## config.mk

```make
export PLATFORM = ihp-sg13g2
export DESIGN_NAME = uart_rx_fifo
export DESIGN_NICKNAME = d
export VERILOG_FILES = /design/src/rtl/uart_pkg.sv /design/src/rtl/sync_fifo.sv /design/src/rtl/uart_rx_fifo.sv
export SDC_FILE = /design/constraint.sdc
export NUM_CORES = 1
export LEC_CHECK = 0
export BUFFER_PORTS_ARGS = -buffer_cell sg13g2_buf_4
export CAP_MARGIN = 10
export CORE_AREA = 22 22 204 207
export CTS_BUF_LIST = sg13g2_buf_4
export CTS_CLUSTER_DIAMETER = 50
export DETAILED_ROUTE_END_ITERATION = 7
export DIE_AREA = 0 0 226 229
export PLACE_DENSITY = 0.7
export SYNTH_ARGS = -nofsm -noshare
export SYNTH_HDL_FRONTEND = slang
export SYNTH_SLANG_ARGS = --single-unit
```

## constraint.sdc

```tcl
create_clock -name clk -period 2.6 [get_ports clk]
set_clock_uncertainty 0.05 [all_clocks]
set_input_delay 0.39 -clock clk [delete_from_list [all_inputs] [get_ports clk]]
set_output_delay 0.39 -clock clk [all_outputs]
set_load 0.005 [all_outputs]
```

## src/rtl/uart_pkg.sv

```systemverilog
// Shared definitions for the UART receive path: receiver state encoding,
// data width and the clock-divider helper used to derive bit timing.
package uart_pkg;

    localparam int unsigned UART_DATA_BITS = 8;

    typedef enum logic [1:0] {
        IDLE,
        START,
        DATA,
        STOP
    } rx_state_e;

    // Clocks per bit, rounded to the nearest integer.
    function automatic int unsigned baud_div(input int unsigned clk_freq, input int unsigned baud);
        return (clk_freq + baud / 2) / baud;
    endfunction

endpackage

```

## src/rtl/sync_fifo.sv

```systemverilog
// Show-ahead synchronous FIFO with push/pop arbitration.
// Ports:
//   clk, rst_n          clock, asynchronous active-low reset
//   push, push_data     write request and byte; dropped when full unless popping
//   pop                 read request; ignored while empty
//   head                registered copy of the oldest entry, valid while not_empty
//   not_empty, full     registered occupancy flags
//   count               entries held, 0..DEPTH
module sync_fifo #(
    parameter int unsigned WIDTH = 8,
    parameter int unsigned DEPTH = 16
) (
    input  logic                     clk,
    input  logic                     rst_n,
    input  logic                     push,
    input  logic [WIDTH-1:0]         push_data,
    input  logic                     pop,
    output logic [WIDTH-1:0]         head,
    output logic                     not_empty,
    output logic                     full,
    output logic [$clog2(DEPTH):0]   count
);

    localparam int unsigned PW = $clog2(DEPTH);
    localparam int unsigned CW = PW + 1;

    logic [WIDTH-1:0] mem [DEPTH];
    logic [PW-1:0]    wr_ptr;
    logic [PW-1:0]    rd_ptr;
    logic [PW-1:0]    rd_ptr_n;
    logic [CW-1:0]    count_n;
    logic             do_push_c;
    logic             do_pop_c;

    // A pop frees a slot in the same cycle, so a full FIFO can still accept a push.
    always_comb begin
        do_pop_c  = pop && not_empty;
        do_push_c = push && (!full || do_pop_c);
        rd_ptr_n  = rd_ptr + PW'(do_pop_c);
        count_n   = count + CW'(do_push_c) - CW'(do_pop_c);
    end

    // Storage array.
    always_ff @(posedge clk) begin
        if (do_push_c) begin
            mem[wr_ptr] <= push_data;
        end
    end

    // Pointers, occupancy and head register; the head bypasses the array when
    // the byte being written lands in the slot that becomes the new head.
    always_ff @(posedge clk or negedge rst_n) begin
        if (!rst_n) begin
            wr_ptr    <= '0;
            rd_ptr    <= '0;
            count     <= '0;
            not_empty <= 1'b0;
            full      <= 1'b0;
            head      <= '0;
        end else begin
            wr_ptr    <= wr_ptr + PW'(do_push_c);
            rd_ptr    <= rd_ptr_n;
            count     <= count_n;
            not_empty <= (count_n != '0);
            full      <= (count_n == CW'(DEPTH));
            if (do_push_c && (wr_ptr == rd_ptr_n)) begin
                head <= push_data;
            end else begin
                head <= mem[rd_ptr_n];
            end
        end
    end

endmodule

```

## src/rtl/uart_rx_fifo.sv

```systemverilog
// 8N1 serial receiver with a show-ahead receive FIFO and sticky error flags.
// Ports:
//   clk, rst            clock, asynchronous active-low reset
//   rxd                 raw serial input, idle high
//   rd_en               pop strobe, one byte per asserted cycle
//   rd_data             FIFO head byte, valid while rx_valid
//   rx_valid, rx_count  FIFO not empty, bytes held
//   frame_err           sticky: stop bit sampled low
//   overrun             sticky: byte dropped because the FIFO was full
//   clr_err             synchronous clear of both sticky flags
module uart_rx_fifo
    import uart_pkg::*;
#(
    parameter int unsigned CLK_FREQ = 59000000,
    parameter int unsigned BAUD     = 9600,
    parameter int unsigned DEPTH    = 16
) (
    input  logic                        clk,
    input  logic                        rst,
    input  logic                        rxd,
    input  logic                        rd_en,
    output logic [UART_DATA_BITS-1:0]   rd_data,
    output logic                        rx_valid,
    output logic [$clog2(DEPTH):0]      rx_count,
    output logic                        frame_err,
    output logic                        overrun,
    input  logic                        clr_err
);

    localparam int unsigned BAUD_DIV = baud_div(CLK_FREQ, BAUD);
    localparam int unsigned HALF_DIV = BAUD_DIV / 2;
    localparam int unsigned CNT_W    = $clog2(BAUD_DIV);
    localparam int unsigned BIT_W    = $clog2(UART_DATA_BITS);

    logic                       rxd_meta;
    logic                       rxd_s;
    rx_state_e                  state;
    logic [CNT_W-1:0]           cnt;
    logic [BIT_W-1:0]           bit_idx;
    logic [UART_DATA_BITS-1:0]  shift;
    logic                       stop_tick_c;
    logic                       push_c;
    logic                       ferr_set_c;
    logic                       ovr_set_c;
    logic                       fifo_full;

    // Two-flop synchroniser; resets to the idle line level.
    always_ff @(posedge clk or negedge rst) begin
        if (!rst) begin
            rxd_meta <= 1'b1;
            rxd_s    <= 1'b1;
        end else begin
            rxd_meta <= rxd;
            rxd_s    <= rxd_meta;
        end
    end

    // Stop-bit sample outcome; a same-cycle pop makes room, so no overrun then.
    always_comb begin
        stop_tick_c = (state == STOP) && (cnt == CNT_W'(BAUD_DIV - 1));
        push_c      = stop_tick_c && rxd_s;
        ferr_set_c  = stop_tick_c && !rxd_s;
        ovr_set_c   = push_c && fifo_full && !rd_en;
    end

    // Bit-timing FSM: mid-bit start check, then full-bit steps to each sample.
    always_ff @(posedge clk or negedge rst) begin
        if (!rst) begin
            state   <= IDLE;
            cnt     <= '0;
            bit_idx <= '0;
            shift   <= '0;
        end else begin
            case (state)
                IDLE: begin
                    if (!rxd_s) begin
                        state <= START;
                        cnt   <= '0;
                    end
                end
                START: begin
                    if (cnt == CNT_W'(HALF_DIV - 1)) begin
                        cnt     <= '0;
                        bit_idx <= '0;
                        state   <= rxd_s ? IDLE : DATA;
                    end else begin
                        cnt <= cnt + CNT_W'(1);
                    end
                end
                DATA: begin
                    if (cnt == CNT_W'(BAUD_DIV - 1)) begin
                        cnt   <= '0;
                        shift <= {rxd_s, shift[UART_DATA_BITS-1:1]};
                        if (bit_idx == BIT_W'(UART_DATA_BITS - 1)) begin
                            state <= STOP;
                        end else begin
                            bit_idx <= bit_idx + BIT_W'(1);
                        end
                    end else begin
                        cnt <= cnt + CNT_W'(1);
                    end
                end
                STOP: begin
                    if (stop_tick_c) begin
                        cnt   <= '0;
                        state <= IDLE;
                    end else begin
                        cnt <= cnt + CNT_W'(1);
                    end
                end
                default: begin
                    state <= IDLE;
                    cnt   <= '0;
                end
            endcase
        end
    end

    // Sticky error flags; a new error in the clearing cycle wins.
    always_ff @(posedge clk or negedge rst) begin
        if (!rst) begin
            frame_err <= 1'b0;
            overrun   <= 1'b0;
        end else begin
            if (ferr_set_c) begin
                frame_err <= 1'b1;
            end else if (clr_err) begin
                frame_err <= 1'b0;
            end
            if (ovr_set_c) begin
                overrun <= 1'b1;
            end else if (clr_err) begin
                overrun <= 1'b0;
            end
        end
    end

    sync_fifo #(
        .WIDTH (UART_DATA_BITS),
        .DEPTH (DEPTH)
    ) u_fifo (
        .clk       (clk),
        .rst_n     (rst),
        .push      (push_c),
        .push_data (shift),
        .pop       (rd_en),
        .head      (rd_data),
        .not_empty (rx_valid),
        .full      (fifo_full),
        .count     (rx_count)
    );

endmodule

```

==> impl_metrics.env, run 1 <==
export IMPL_rr_endpoint="u_fifo.mem[2][5]$_DFFE_PP_"
export IMPL_clkSinkCount=181
export IMPL_drv_fanout=1
export IMPL_violations="fanout limit"
export IMPL_grt_use_total_pct=7.670
export IMPL_netlist_area_um2=16330
export IMPL_drtPass1Iterations=4
export IMPL_cp_max_fo=7
export IMPL_cts_resized=0
export IMPL_wl_metal4_um=999
export IMPL_start_kind="flop"
export IMPL_p_clk_share_pct=19.2
export IMPL_die_h_um=229
export IMPL_wl_per_cell_um=31.43
export IMPL_seq_power_share_pct=56.4
export IMPL_powerDensity_nw_per_um2=398.8
export IMPL_initial_core_util_pct=49.47
export IMPL_holdPathStages=2
export IMPL_hold_ws_ps=65.59
export IMPL_hp_class="primary input to flop"
export IMPL_p_leak_nw=1030
export IMPL_synth_largest_area_cell="dfrbpq_1"
export IMPL_reg2regPathDepth=6
export IMPL_vias=6005
export IMPL_period_minus_slack_ps=2085
export IMPL_mostFrequentLayoutCells="181 x dfrbpq_1, 153 x mux2_1, 128 x tiehi"
export IMPL_core_area_um2=33010
export IMPL_dp_hpwl_um=21450
export IMPL_diodes=0
export IMPL_synth_seq_area_share_pct=54.31
export IMPL_avgSynthCellArea_um2=22.52
export IMPL_grt_pass1_wl_um=44860
export IMPL_vias_per_cell=6.492
export IMPL_outcome="finished, violations left"
export IMPL_r2r_start="u_fifo.not_empty$_DFF_PN0_"
export IMPL_comb_power_share_pct=24.4
export IMPL_min_from="rxd"
export IMPL_layout_nets=921
export IMPL_clkLatencyLatePin_ps=410
export IMPL_clock_tree_buffer_depth=3
export IMPL_post_cts_repair_setup_buffers=0
export IMPL_tritoncts="done"
export IMPL_end_kind="flop"
export IMPL_required_ps=2830
export IMPL_drv_cap=0
export IMPL_critPathArrivalTime_ps=2320
export IMPL_cts_root_buf="buf_4"
export IMPL_rsz0062_at_grt="no"
export IMPL_cts_hold_buf=0
export IMPL_io_pins=21
export IMPL_fillers=1691
export IMPL_ys_ff_latch=181
export IMPL_vdd_ir_drop_max_mv=4.835
export IMPL_critical_path_cell_chain="nand2_1, a21o_1, nand3b_1, nor4_1, buf_1, mux2_1"
export IMPL_p_switching_w=0.001596
export IMPL_ant_nets=0
export IMPL_cpMaxStageDelayCell="nor4_1"
export IMPL_worst_pin_slew_ps=605.5
export IMPL_area_growth_pct=10.63
export IMPL_stdcell_area_um2=18060
export IMPL_netlist_area_leader_share_pct=54.31
export IMPL_min_to="rxd_meta$_DFF_PN1_"
export IMPL_die_area_um2=51750
export IMPL_totalPowerFinal_w=0.007205
export IMPL_wl_metal3_um=12390
export IMPL_slowest_delay_ps=480
export IMPL_synthTopCellsByArea="dfrbpq_1 54%, mux2_1 17%, mux4_1 7.0%, o21ai_1 2.3%, buf_2 1.6%"
export IMPL_grt_antenna_before_repair=0
export IMPL_layout_drive_gt1_share_pct=8.324
export IMPL_num_rows=48
export IMPL_place_area_um2=17290
export IMPL_dieWidth_um=226
export IMPL_numPortBuffers=20
export IMPL_drt_metal2_wl_um=15540
export IMPL_finalSetupViolCount=0
export IMPL_fin_crit_sh_pct=80.20
export IMPL_ys_warn_count=1
export IMPL_final_common_cell="dfrbpq_1"
export IMPL_maxSlewHeadroom_pct=75.85
export IMPL_utilization_pct=54.73
export IMPL_htree_levels=5
export IMPL_worstSetupPathType="flop to flop"
export IMPL_rrSetupSlack_ps=510
export IMPL_path_clk_slew_ps=50
export IMPL_cts_buffers=49
export IMPL_route_detailed_drc=0
export IMPL_grt_max_degree=17
export IMPL_grt_pass1_vias=6182
export IMPL_p_int_w=0.005608
export IMPL_swShare_pct=22.15
export IMPL_drt_iter0_markers=316
export IMPL_yosysUniqueCellTypes=34
export IMPL_n_tap_cell=0
export IMPL_slew_viol_final=0
export IMPL_wirelength_um=29070
export IMPL_netlist_instances=725
export IMPL_timing_fmax_mhz=479.6
export IMPL_finalHoldViolations=0
export IMPL_synth_ff_type="dfrbpq_1"
export IMPL_gp_congestion=0.5023
export IMPL_grt_overflow=0
export IMPL_tns_ps=0
-- cell type report --
class	instances	area, um2	area share (%)
Clock buffer	49	711.2	3.937
Clock inverter	11	59.88	0.3315
Inverter	21	116.1	0.6428
Multi-Input combinational cell	446	6581	36.43
Sequential cell	181	8867	49.09
Tie cell	128	929.0	5.143
Timing Repair Buffer	89	800.2	4.429
-- flip-flops by register name, summed over array words and instances (netlist names) --
signal,count
u_fifo.count,5
overrun,1
u_fifo.full,1
rxd_s,1
u_fifo.not_empty,1
u_fifo.rd_ptr,4
u_fifo.mem,128
state,2
u_fifo.head,8
shift,8
frame_err,1
bit_idx,3
rxd_meta,1
cnt,13
u_fifo.wr_ptr,4
-- worst max path at each step --
| stage | startpoint | endpoint | slack [ps] | cells past startpoint |
|---|---|---|---|---|
| 4_1_cts | u_fifo.not_empty$_DFF_PN0_ | u_fifo.mem[2][5]$_DFFE_PP_ | 520 | 6 |
| 3_3_place_gp | rd_en | u_fifo.mem[2][5]$_DFFE_PP_ | 440 | 7 |
| 3_5_place_dp | rd_en | u_fifo.mem[2][5]$_DFFE_PP_ | 360 | 7 |
| 2_1_floorplan | rd_en | u_fifo.head[5]$_DFF_PN0_ | 980 | 9 |
| 5_1_grt | u_fifo.not_empty$_DFF_PN0_ | u_fifo.mem[2][5]$_DFFE_PP_ | 330 | 6 |
| 6_report | u_fifo.not_empty$_DFF_PN0_ | u_fifo.mem[2][5]$_DFFE_PP_ | 510 | 6 |
-- synth_stat cells (all sizes together) (11+ instances only) --
master    n
a21oi    15
a221oi   11
a22oi    18
and2     14
buf      76
dfrbpq  181
inv      21
mux2    153
mux4     30
nand2    28
nand2b   14
nand3    15
nor2     19
nor3     14
nor4     12
o21ai    42
xnor2    15
-- per-layer routing --
layer / share of wire, % / vias to the layer above / GRT usage, %
Metal1: - / 3033 / -
Metal2: 53 / 2794 / 19.99
Metal3: 43 / 169 / 11.52
Metal4: 3.4 / 9 / 0.02599
Metal5: 0.51 / - / 0.1341
-- cells by family (layout without fill, tap and decap cells) --
group                     Yosys count  after routing  share of synthesized area, %
buffers and inverters              97            170                         5.345
xor gates and xnor gates           19             19                         1.689
muxes                             183            183                         24.00
other                               1            128                       0.04445
DFF                               181            181                         54.31
and+or+nand+nor                   153            153                         8.879
AOI/OAI and AO/OA                  91             91                         5.730
-- critical path, delay by kind of cell (launching register included) --
family,cells,cell delay (ps)
compound gates,1,180
buf+inv,1,310
flops,1,260
mux,1,210
simple gates,3,940
-- power groups by stage --
stage / clock [W] / sequential, W / combinational, W
finish: 0.00138 / 0.00406 / 0.00176
global route: 0.00152 / 0.00408 / 0.00187
detailed placement: 0 / 0.00411 / 0.00175
global placement: 0 / 0.00411 / 0.00173
floorplan: 0 / 0.00404 / 0.00141
CTS: 0.00139 / 0.00406 / 0.00175
-- metrics by stage --
step,worst slack [ps],instances
3_3_place_gp,442.6,865
2_1_floorplan,983.0,852
4_1_cts,516.1,925
5_1_grt,332.0,925
3_5_place_dp,359.7,865
6_report,514.9,925
No activity file was read; power rests on OpenSTA's default activity.
==> run 2, diff against run 1 <==
Settings changed: ABC_AREA set to 1, PLACE_DENSITY 0.7 to 0.72.
Clock period 2.6 ns to 1.86 ns, I/O delays scaled along.
==> impl_metrics.env, run 2 <==
export IMPL_startpoint="cnt[4]$_DFFE_PN0P_"
export IMPL_avgSynthCellArea_um2=15.79
export IMPL_maxSlewHeadroom_pct=84.49
export IMPL_dp_hpwl_um=23380
export IMPL_gr_usage_metal3_pct=12.77
export IMPL_tritoncts="done"
export IMPL_cts_root_buf="buf_4"
export IMPL_timing_fmax_mhz=583.9
export IMPL_synth_ff_type="dfrbpq_1"
export IMPL_clkSinkCount=181
export IMPL_synth_seq_area_share_pct=54.62
export IMPL_rrSetupSlack_ps=150
export IMPL_core_area_um2=33010
export IMPL_route_detailed_drc=0
export IMPL_worst_pin_slew_ps=388.8
export IMPL_drv_fanout=1
export IMPL_fillers=1840
export IMPL_hp_class="primary input to flop"
export IMPL_grtUsagemetal4_pct=0
export IMPL_end_kind="flop"
export IMPL_layout_nets=1298
export IMPL_wl_metal3_um=13150
export IMPL_gp_congestion=0.4990
export IMPL_largest_reg_flops=128
export IMPL_busiest_layer="Metal2"
export IMPL_htree_levels=5
export IMPL_vias_per_cell=5.725
export IMPL_layout_drive_gt1_share_pct=11.37
export IMPL_area_growth_pct=15.23
export IMPL_min_to="overrun$_DFFE_PN0P_"
export IMPL_initial_core_util_pct=49.19
export IMPL_die_h_um=229
export IMPL_vias=7454
export IMPL_worstSetupPathType="flop to flop"
export IMPL_powerDensity_nw_per_um2=585.1
export IMPL_grt_antenna_before_repair=0
export IMPL_cp_max_fo=4
export IMPL_required_ps=2090
export IMPL_cpMaxStageDelayCell="dfrbpq_2"
export IMPL_clkLatencyLatePin_ps=400
export IMPL_period_minus_slack_ps=1713
export IMPL_drv_cap=0
export IMPL_io_pins=21
export IMPL_violations="fanout limit"
export IMPL_clock_tree_buffer_depth=3
export IMPL_cts_buffers=49
export IMPL_reg2regPathDepth=13
export IMPL_netlist_area_leader_share_pct=54.62
export IMPL_mostFrequentLayoutCells="203 x nand2_1, 177 x dfrbpq_1, 164 x o21ai_1"
export IMPL_numPortBuffers=20
export IMPL_rr_endpoint="u_fifo.not_empty$_DFF_PN0_"
export IMPL_slew_viol_final=0
export IMPL_cpMostUsedCell="nand3_1"
export IMPL_grt_overflow=0
export IMPL_ys_top_cells_by_count="204 x nand2_1, 181 x dfrbpq_1, 164 x o21ai_1, 110 x nand3_1, 72 x nand2b_1"
export IMPL_fin_crit_sh_pct=92.08
export IMPL_yosysUniqueCellTypes=31
export IMPL_drtPass1Iterations=5
export IMPL_wl_per_cell_um=23.75
export IMPL_final_common_cell="nand2_1"
export IMPL_finalHoldViolations=0
export IMPL_grt_max_degree=17
export IMPL_wl_metal4_um=1417
export IMPL_min_from="rd_en"
export IMPL_synth_most_common_cell="nand2_1"
export IMPL_dieWidth_um=226
export IMPL_netlist_area_um2=16240
export IMPL_synth_largest_area_cell="dfrbpq_1"
export IMPL_finalSetupViolCount=0
export IMPL_num_rows=48
export IMPL_diodes=0
export IMPL_grt_use_metal2_pct=20.81
export IMPL_rsz0062_at_grt="yes"
export IMPL_start_kind="flop"
export IMPL_die_area_um2=51750
export IMPL_outcome="finished, violations left"
export IMPL_vdd_ir_drop_max_mv=14.59
export IMPL_netlist_instances=1028
export IMPL_r2r_start="cnt[4]$_DFFE_PN0P_"
export IMPL_ys_ff_latch=181
export IMPL_wirelength_um=30920
export IMPL_hold_ws_ps=76.26
export IMPL_grt_pass1_vias=7601
export IMPL_p_leak_nw=971.9
export IMPL_ant_nets=0
export IMPL_grt_pass1_wl_um=49050
export IMPL_largest_register="u_fifo.mem"
export IMPL_n_tap_cell=0
export IMPL_path_clk_slew_ps=40
export IMPL_holdPathStages=3
export IMPL_critPathArrivalTime_ps=1940
export IMPL_critical_path_cell_chain="nor2_2, nand2_2, nor2_2, nand3_1, nor3_2, buf_1, buf_1, nand3_1, nand3_1, nand2_2, nor2b_2, nor2b_1, nand2_1"
export IMPL_slowest_delay_ps=210
export IMPL_grt_use_total_pct=8.159
export IMPL_place_area_um2=17740
export IMPL_synthTopCellsByArea="dfrbpq_1 55%, o21ai_1 9.2%, nand2_1 9.1%, nand3_1 6.1%, nand2b_1 4.0%"
export IMPL_drt_metal2_wl_um=16340
export IMPL_reg_top3="u_fifo.mem: 128 flops, cnt: 13 flops"
export IMPL_ys_warn_count=1
export IMPL_stdcell_area_um2=18710
export IMPL_drt_iter0_markers=346
==> run 2: changes by cell type in the layout (fill, tap and decap cells not counted), moves of 13 or more <==
| cell | previous run | this run |
|---|---|---|
| nor2_1 | 19 | 51 |
| a22oi_1 | 18 | 5 |
| o21ai_1 | 42 | 164 |
| nand2b_1 | 14 | 72 |
| buf_1 | 67 | 97 |
| mux2_1 | 153 | 0 |
| buf_2 | 1 | 25 |
| nand3_1 | 15 | 110 |
| nor2b_1 | 8 | 27 |
| mux4_1 | 30 | 0 |
| inv_1 | 31 | 53 |
| nand2_1 | 27 | 203 |
==> run 2: stage by stage <==
| step | instances | total power [W] | setup TNS [ps] | worst slack (ps) | util, % |
|---|---|---|---|---|---|
| 2_1_floorplan | 1155 | 0.007766 | 0 | 405.1 | - |
| 3_3_place_gp | 1228 | 0.008975 | 0 | 115.0 | 53.76 |
| 3_5_place_dp | 1228 | 0.009009 | 0 | 81.05 | 53.76 |
| 4_1_cts | 1289 | 0.01091 | 0 | 49.41 | 56.15 |
| 5_1_grt | 1302 | 0.01154 | -184.1 | -65.41 | 56.68 |
| 6_report | 1302 | 0.01095 | 0 | 147.3 | 56.68 |
==> run 2: layout make-up <==
cell class | instances | area (um2) | area share, %
Clock inverter | 11 | 59.88 | 0.3200
Sequential cell | 181 | 8874 | 47.43
Clock buffer | 49 | 711.2 | 3.802
Tie cell | 128 | 929.0 | 4.966
Inverter | 55 | 359.3 | 1.920
Multi-Input combinational cell | 722 | 6291 | 33.62
Timing Repair Buffer | 156 | 1484 | 7.933
==> run 2: logic make-up (layout without fill, tap and decap cells) <==
family / after synthesis / after routing / share of synthesized area [%]
compound gates: 194 / 194 / 10.92
simple gates: 515 / 515 / 26.62
buf+inv: 124 / 271 / 6.638
xor+xnor: 13 / 13 / 1.162
other cells: 1 / 128 / 0.04470
flops: 181 / 181 / 54.62
==> run 2: repair_timing <==
| action | CTS | global route |
|---|---|---|
| gates resized for setup | 0 | 13 |
| hold endpoints to repair | 1 | 4 |
| setup buffers | 0 | 11 |
| hold buffers | 1 | 2 |
| endpoints found under the setup margin | 0 | 94 |
==> run 2: routing by layer <==
| metal | share of wire [%] | vias to the layer above |
|---|---|---|
| Metal5 | 0.0032 | - |
| Metal4 | 4.6 | 2 |
| Metal3 | 43 | 218 |
| Metal2 | 53 | 3316 |
| Metal1 | - | 3918 |
==> run 2: where the power goes <==
group          internal (W)  switching, W  total [W]
Clock              0.000982      0.000957    0.00194
Combinational       0.00126       0.00199    0.00325
Sequential          0.00563      0.000127    0.00576
==> run 2: critical path: cells and delay by family, from the launching register on <==
family                 cells  cell delay [ps]
buffers and inverters      2              180
DFF                        1              210
and+or+nand+nor           11             1170
==> run 2: worst max path at each step <==
stage          slack, ps                     endpoint  cells past startpoint
6_report             150   u_fifo.not_empty$_DFF_PN0_                     13
5_1_grt              -70   u_fifo.not_empty$_DFF_PN0_                     13
4_1_cts               50  u_fifo.mem[10][4]$_DFFE_PP_                     10
3_5_place_dp          80   u_fifo.mem[7][1]$_DFFE_PP_                     12
3_3_place_gp         120  u_fifo.mem[10][2]$_DFFE_PP_                     10
2_1_floorplan        410   u_fifo.mem[7][7]$_DFFE_PP_                     13
==> run 3, diff against run 2 <==
Settings changed: PLACE_DENSITY 0.72 to 0.7, RECOVER_POWER set to 100.
Clock period 1.86 ns to 1.7 ns, I/O delays scaled along.
==> impl_metrics.env, run 3 (synthesized netlist as in run 2, its figures left out) <==
export IMPL_worst_pin_slew_ps=375.9
export IMPL_vdd_ir_drop_max_mv=13.08
export IMPL_ant_nets=0
export IMPL_grt_overflow=0
export IMPL_numPortBuffers=20
export IMPL_tns_ps=-6.910
export IMPL_largest_reg_flops=128
export IMPL_p_int_w=0.008669
export IMPL_slew_viol_final=0
export IMPL_seq_power_share_pct=52.6
export IMPL_worstSetupPathType="flop to flop"
export IMPL_reg_top3="u_fifo.mem: 128 flops, cnt: 13 flops"
export IMPL_min_from="rd_en"
export IMPL_grt_pass1_wl_um=48300
export IMPL_start_kind="flop"
export IMPL_powerDensity_nw_per_um2=617.9
export IMPL_critPathArrivalTime_ps=1910
export IMPL_wl_per_cell_um=22.85
export IMPL_place_inst=1257
export IMPL_vias_per_cell=5.551
export IMPL_grt_max_degree=17
export IMPL_grt_pass1_vias=7497
export IMPL_tritoncts="done"
export IMPL_timing_fmax_mhz=585.9
export IMPL_die_h_um=229
export IMPL_path_clk_slew_ps=40
export IMPL_clock_tree_buffer_depth=3
export IMPL_gp_congestion=0.4930
export IMPL_outcome="finished, violations left"
export IMPL_mostFrequentLayoutCells="200 x nand2_1, 176 x dfrbpq_1, 164 x o21ai_1"
export IMPL_hp_class="primary input to flop"
export IMPL_place_area_um2=18120
export IMPL_required_ps=1910
export IMPL_clkLatencyLatePin_ps=400
export IMPL_drt_metal2_wl_um=16540
export IMPL_p_switching_w=0.003317
export IMPL_dp_hpwl_um=23300
export IMPL_cp_top_family="simple AND/OR/NAND/NOR gates"
export IMPL_cpMaxStageDelayCell="dfrbpq_2"
export IMPL_cp_num_buf_inv=4
export IMPL_htree_levels=5
export IMPL_layout_nets=1340
export IMPL_core_area_um2=33010
export IMPL_violations="fanout limit, setup timing"
export IMPL_fin_crit_sh_pct=100.4
export IMPL_end_kind="flop"
export IMPL_wirelength_um=30700
export IMPL_clkSinkCount=181
export IMPL_finalHoldViolations=0
export IMPL_wl_metal3_um=13020
export IMPL_layout_setup_ws_ps=-6.910
export IMPL_rsz0062_at_grt="yes"
export IMPL_cpMostUsedCell="nand2_2"
export IMPL_totalPowerFinal_w=0.01199
export IMPL_area_growth_pct=19.49
export IMPL_maxSlewHeadroom_pct=85.01
export IMPL_critical_path_cell_chain="nand2_2, inv_2, nand2_2, nor2_2, nand3_1, nor3_2, inv_4, nor2_2, nand2_2, inv_4, nand2_2, buf_8, o21ai_1"
export IMPL_grt_antenna_before_repair=0
export IMPL_final_common_cell="nand2_1"
export IMPL_fin_cells=1344
export IMPL_fillers=1769
export IMPL_slowest_delay_ps=210
export IMPL_num_rows=48
export IMPL_r2r_start="cnt[0]$_DFFE_PN0P_"
export IMPL_cp_max_fo=6
export IMPL_comb_power_share_pct=29.9
export IMPL_drv_cap=0
export IMPL_regArea_um2=8876
export IMPL_largest_register="u_fifo.mem"
export IMPL_startpoint="cnt[0]$_DFFE_PN0P_"
export IMPL_p_clk_share_pct=17.5
export IMPL_dp_slack_ps=-37.07
export IMPL_route_detailed_drc=0
export IMPL_drt_iter0_markers=360
export IMPL_multi_input_area_um2=6323
export IMPL_cts_buffers=49
export IMPL_period_minus_slack_ps=1707
export IMPL_grt_use_total_pct=8.074
export IMPL_initial_core_util_pct=49.19
export IMPL_layout_drive_gt1_share_pct=14.29
export IMPL_n_tap_cell=0
export IMPL_p_leak_nw=947.1
export IMPL_stdcell_area_um2=19400
export IMPL_dieWidth_um=226
export IMPL_finalSetupViolCount=1
export IMPL_drv_fanout=1
export IMPL_wl_metal4_um=1144
export IMPL_die_area_um2=51750
export IMPL_diodes=0
export IMPL_swShare_pct=27.67
export IMPL_io_pins=21
export IMPL_cts_root_buf="buf_4"
export IMPL_drtPass1Iterations=4
export IMPL_vias=7461
-- run 3: cell count changes in the layout (fill, tap and decap cells not counted), sizes merged --
cell	before	now
buf	202	243
dlygate4sd2	0	1
-- run 3: worst reg2reg max path: cells and delay by family, from the launching register on --
family / cells / stage delay, ps
buffers and inverters: 4 / 280
flip-flops: 1 / 210
AO/OA/AOI/OAI: 1 / 100
AND/OR/NAND/NOR: 8 / 920
-- run 3: final timing paths --
path	endpoint	slack (ps)	cells past startpoint
worst max-delay path	u_fifo.mem[3][6]$_DFFE_PP_	-7	13
worst min register to register	rxd_s$_DFF_PN1_	140	0
worst max register to register	u_fifo.mem[3][6]$_DFFE_PP_	-7	13
min in group asynchronous	shift[3]$_DFFE_PN0P_	510	2
max in group asynchronous	cnt[6]$_DFFE_PN0P_	540	4
worst min-delay path	overrun$_DFFE_PN0P_	50	3
-- run 3: routing by layer --
metal	track usage (%)	part of all wire [%]	up-vias
Metal4	0.2859	3.7	0
Metal1	-	-	4015
Metal5	0	0	-
Metal2	20.43	54	3282
Metal3	12.54	42	164
-- run 3: final cells by class --
class | count | share of cell area, %
clock buffers | 49 | 3.666
clock inverters | 11 | 0.3086
inverters | 55 | 1.861
tie cells | 128 | 4.789
multi-input cells | 722 | 32.59
flip-flops and latches | 181 | 45.75
repair buffers | 198 | 11.03
-- run 3: what timing repair did --
action                     CTS  global route
setup buffers                0            24
hold endpoints to repair     4             0
setup endpoints to repair    0           114
hold buffers                 3             0
resized for setup            0            48
-- run 3: power by group through the flow --
stage / clock, W / sequential (W) / combinational, W
6_report: 0.00210 / 0.00630 / 0.00359
5_1_grt: 0.00233 / 0.00632 / 0.00399
4_1_cts: 0.00214 / 0.00629 / 0.00350
3_5_place_dp: 0 / 0.00636 / 0.00347
3_3_place_gp: 0 / 0.00636 / 0.00344
2_1_floorplan: 0 / 0.00633 / 0.00217
-- run 3: through the flow --
| stage | hold WS [ps] | util, % |
|---|---|---|
| 2_1_floorplan | 133.6 | - |
| 3_3_place_gp | 135.4 | 54.90 |
| 3_5_place_dp | 134.2 | 54.90 |
| 4_1_cts | 21.17 | 57.39 |
| 5_1_grt | 8.291 | 58.77 |
| 6_report | 46.53 | 58.77 |
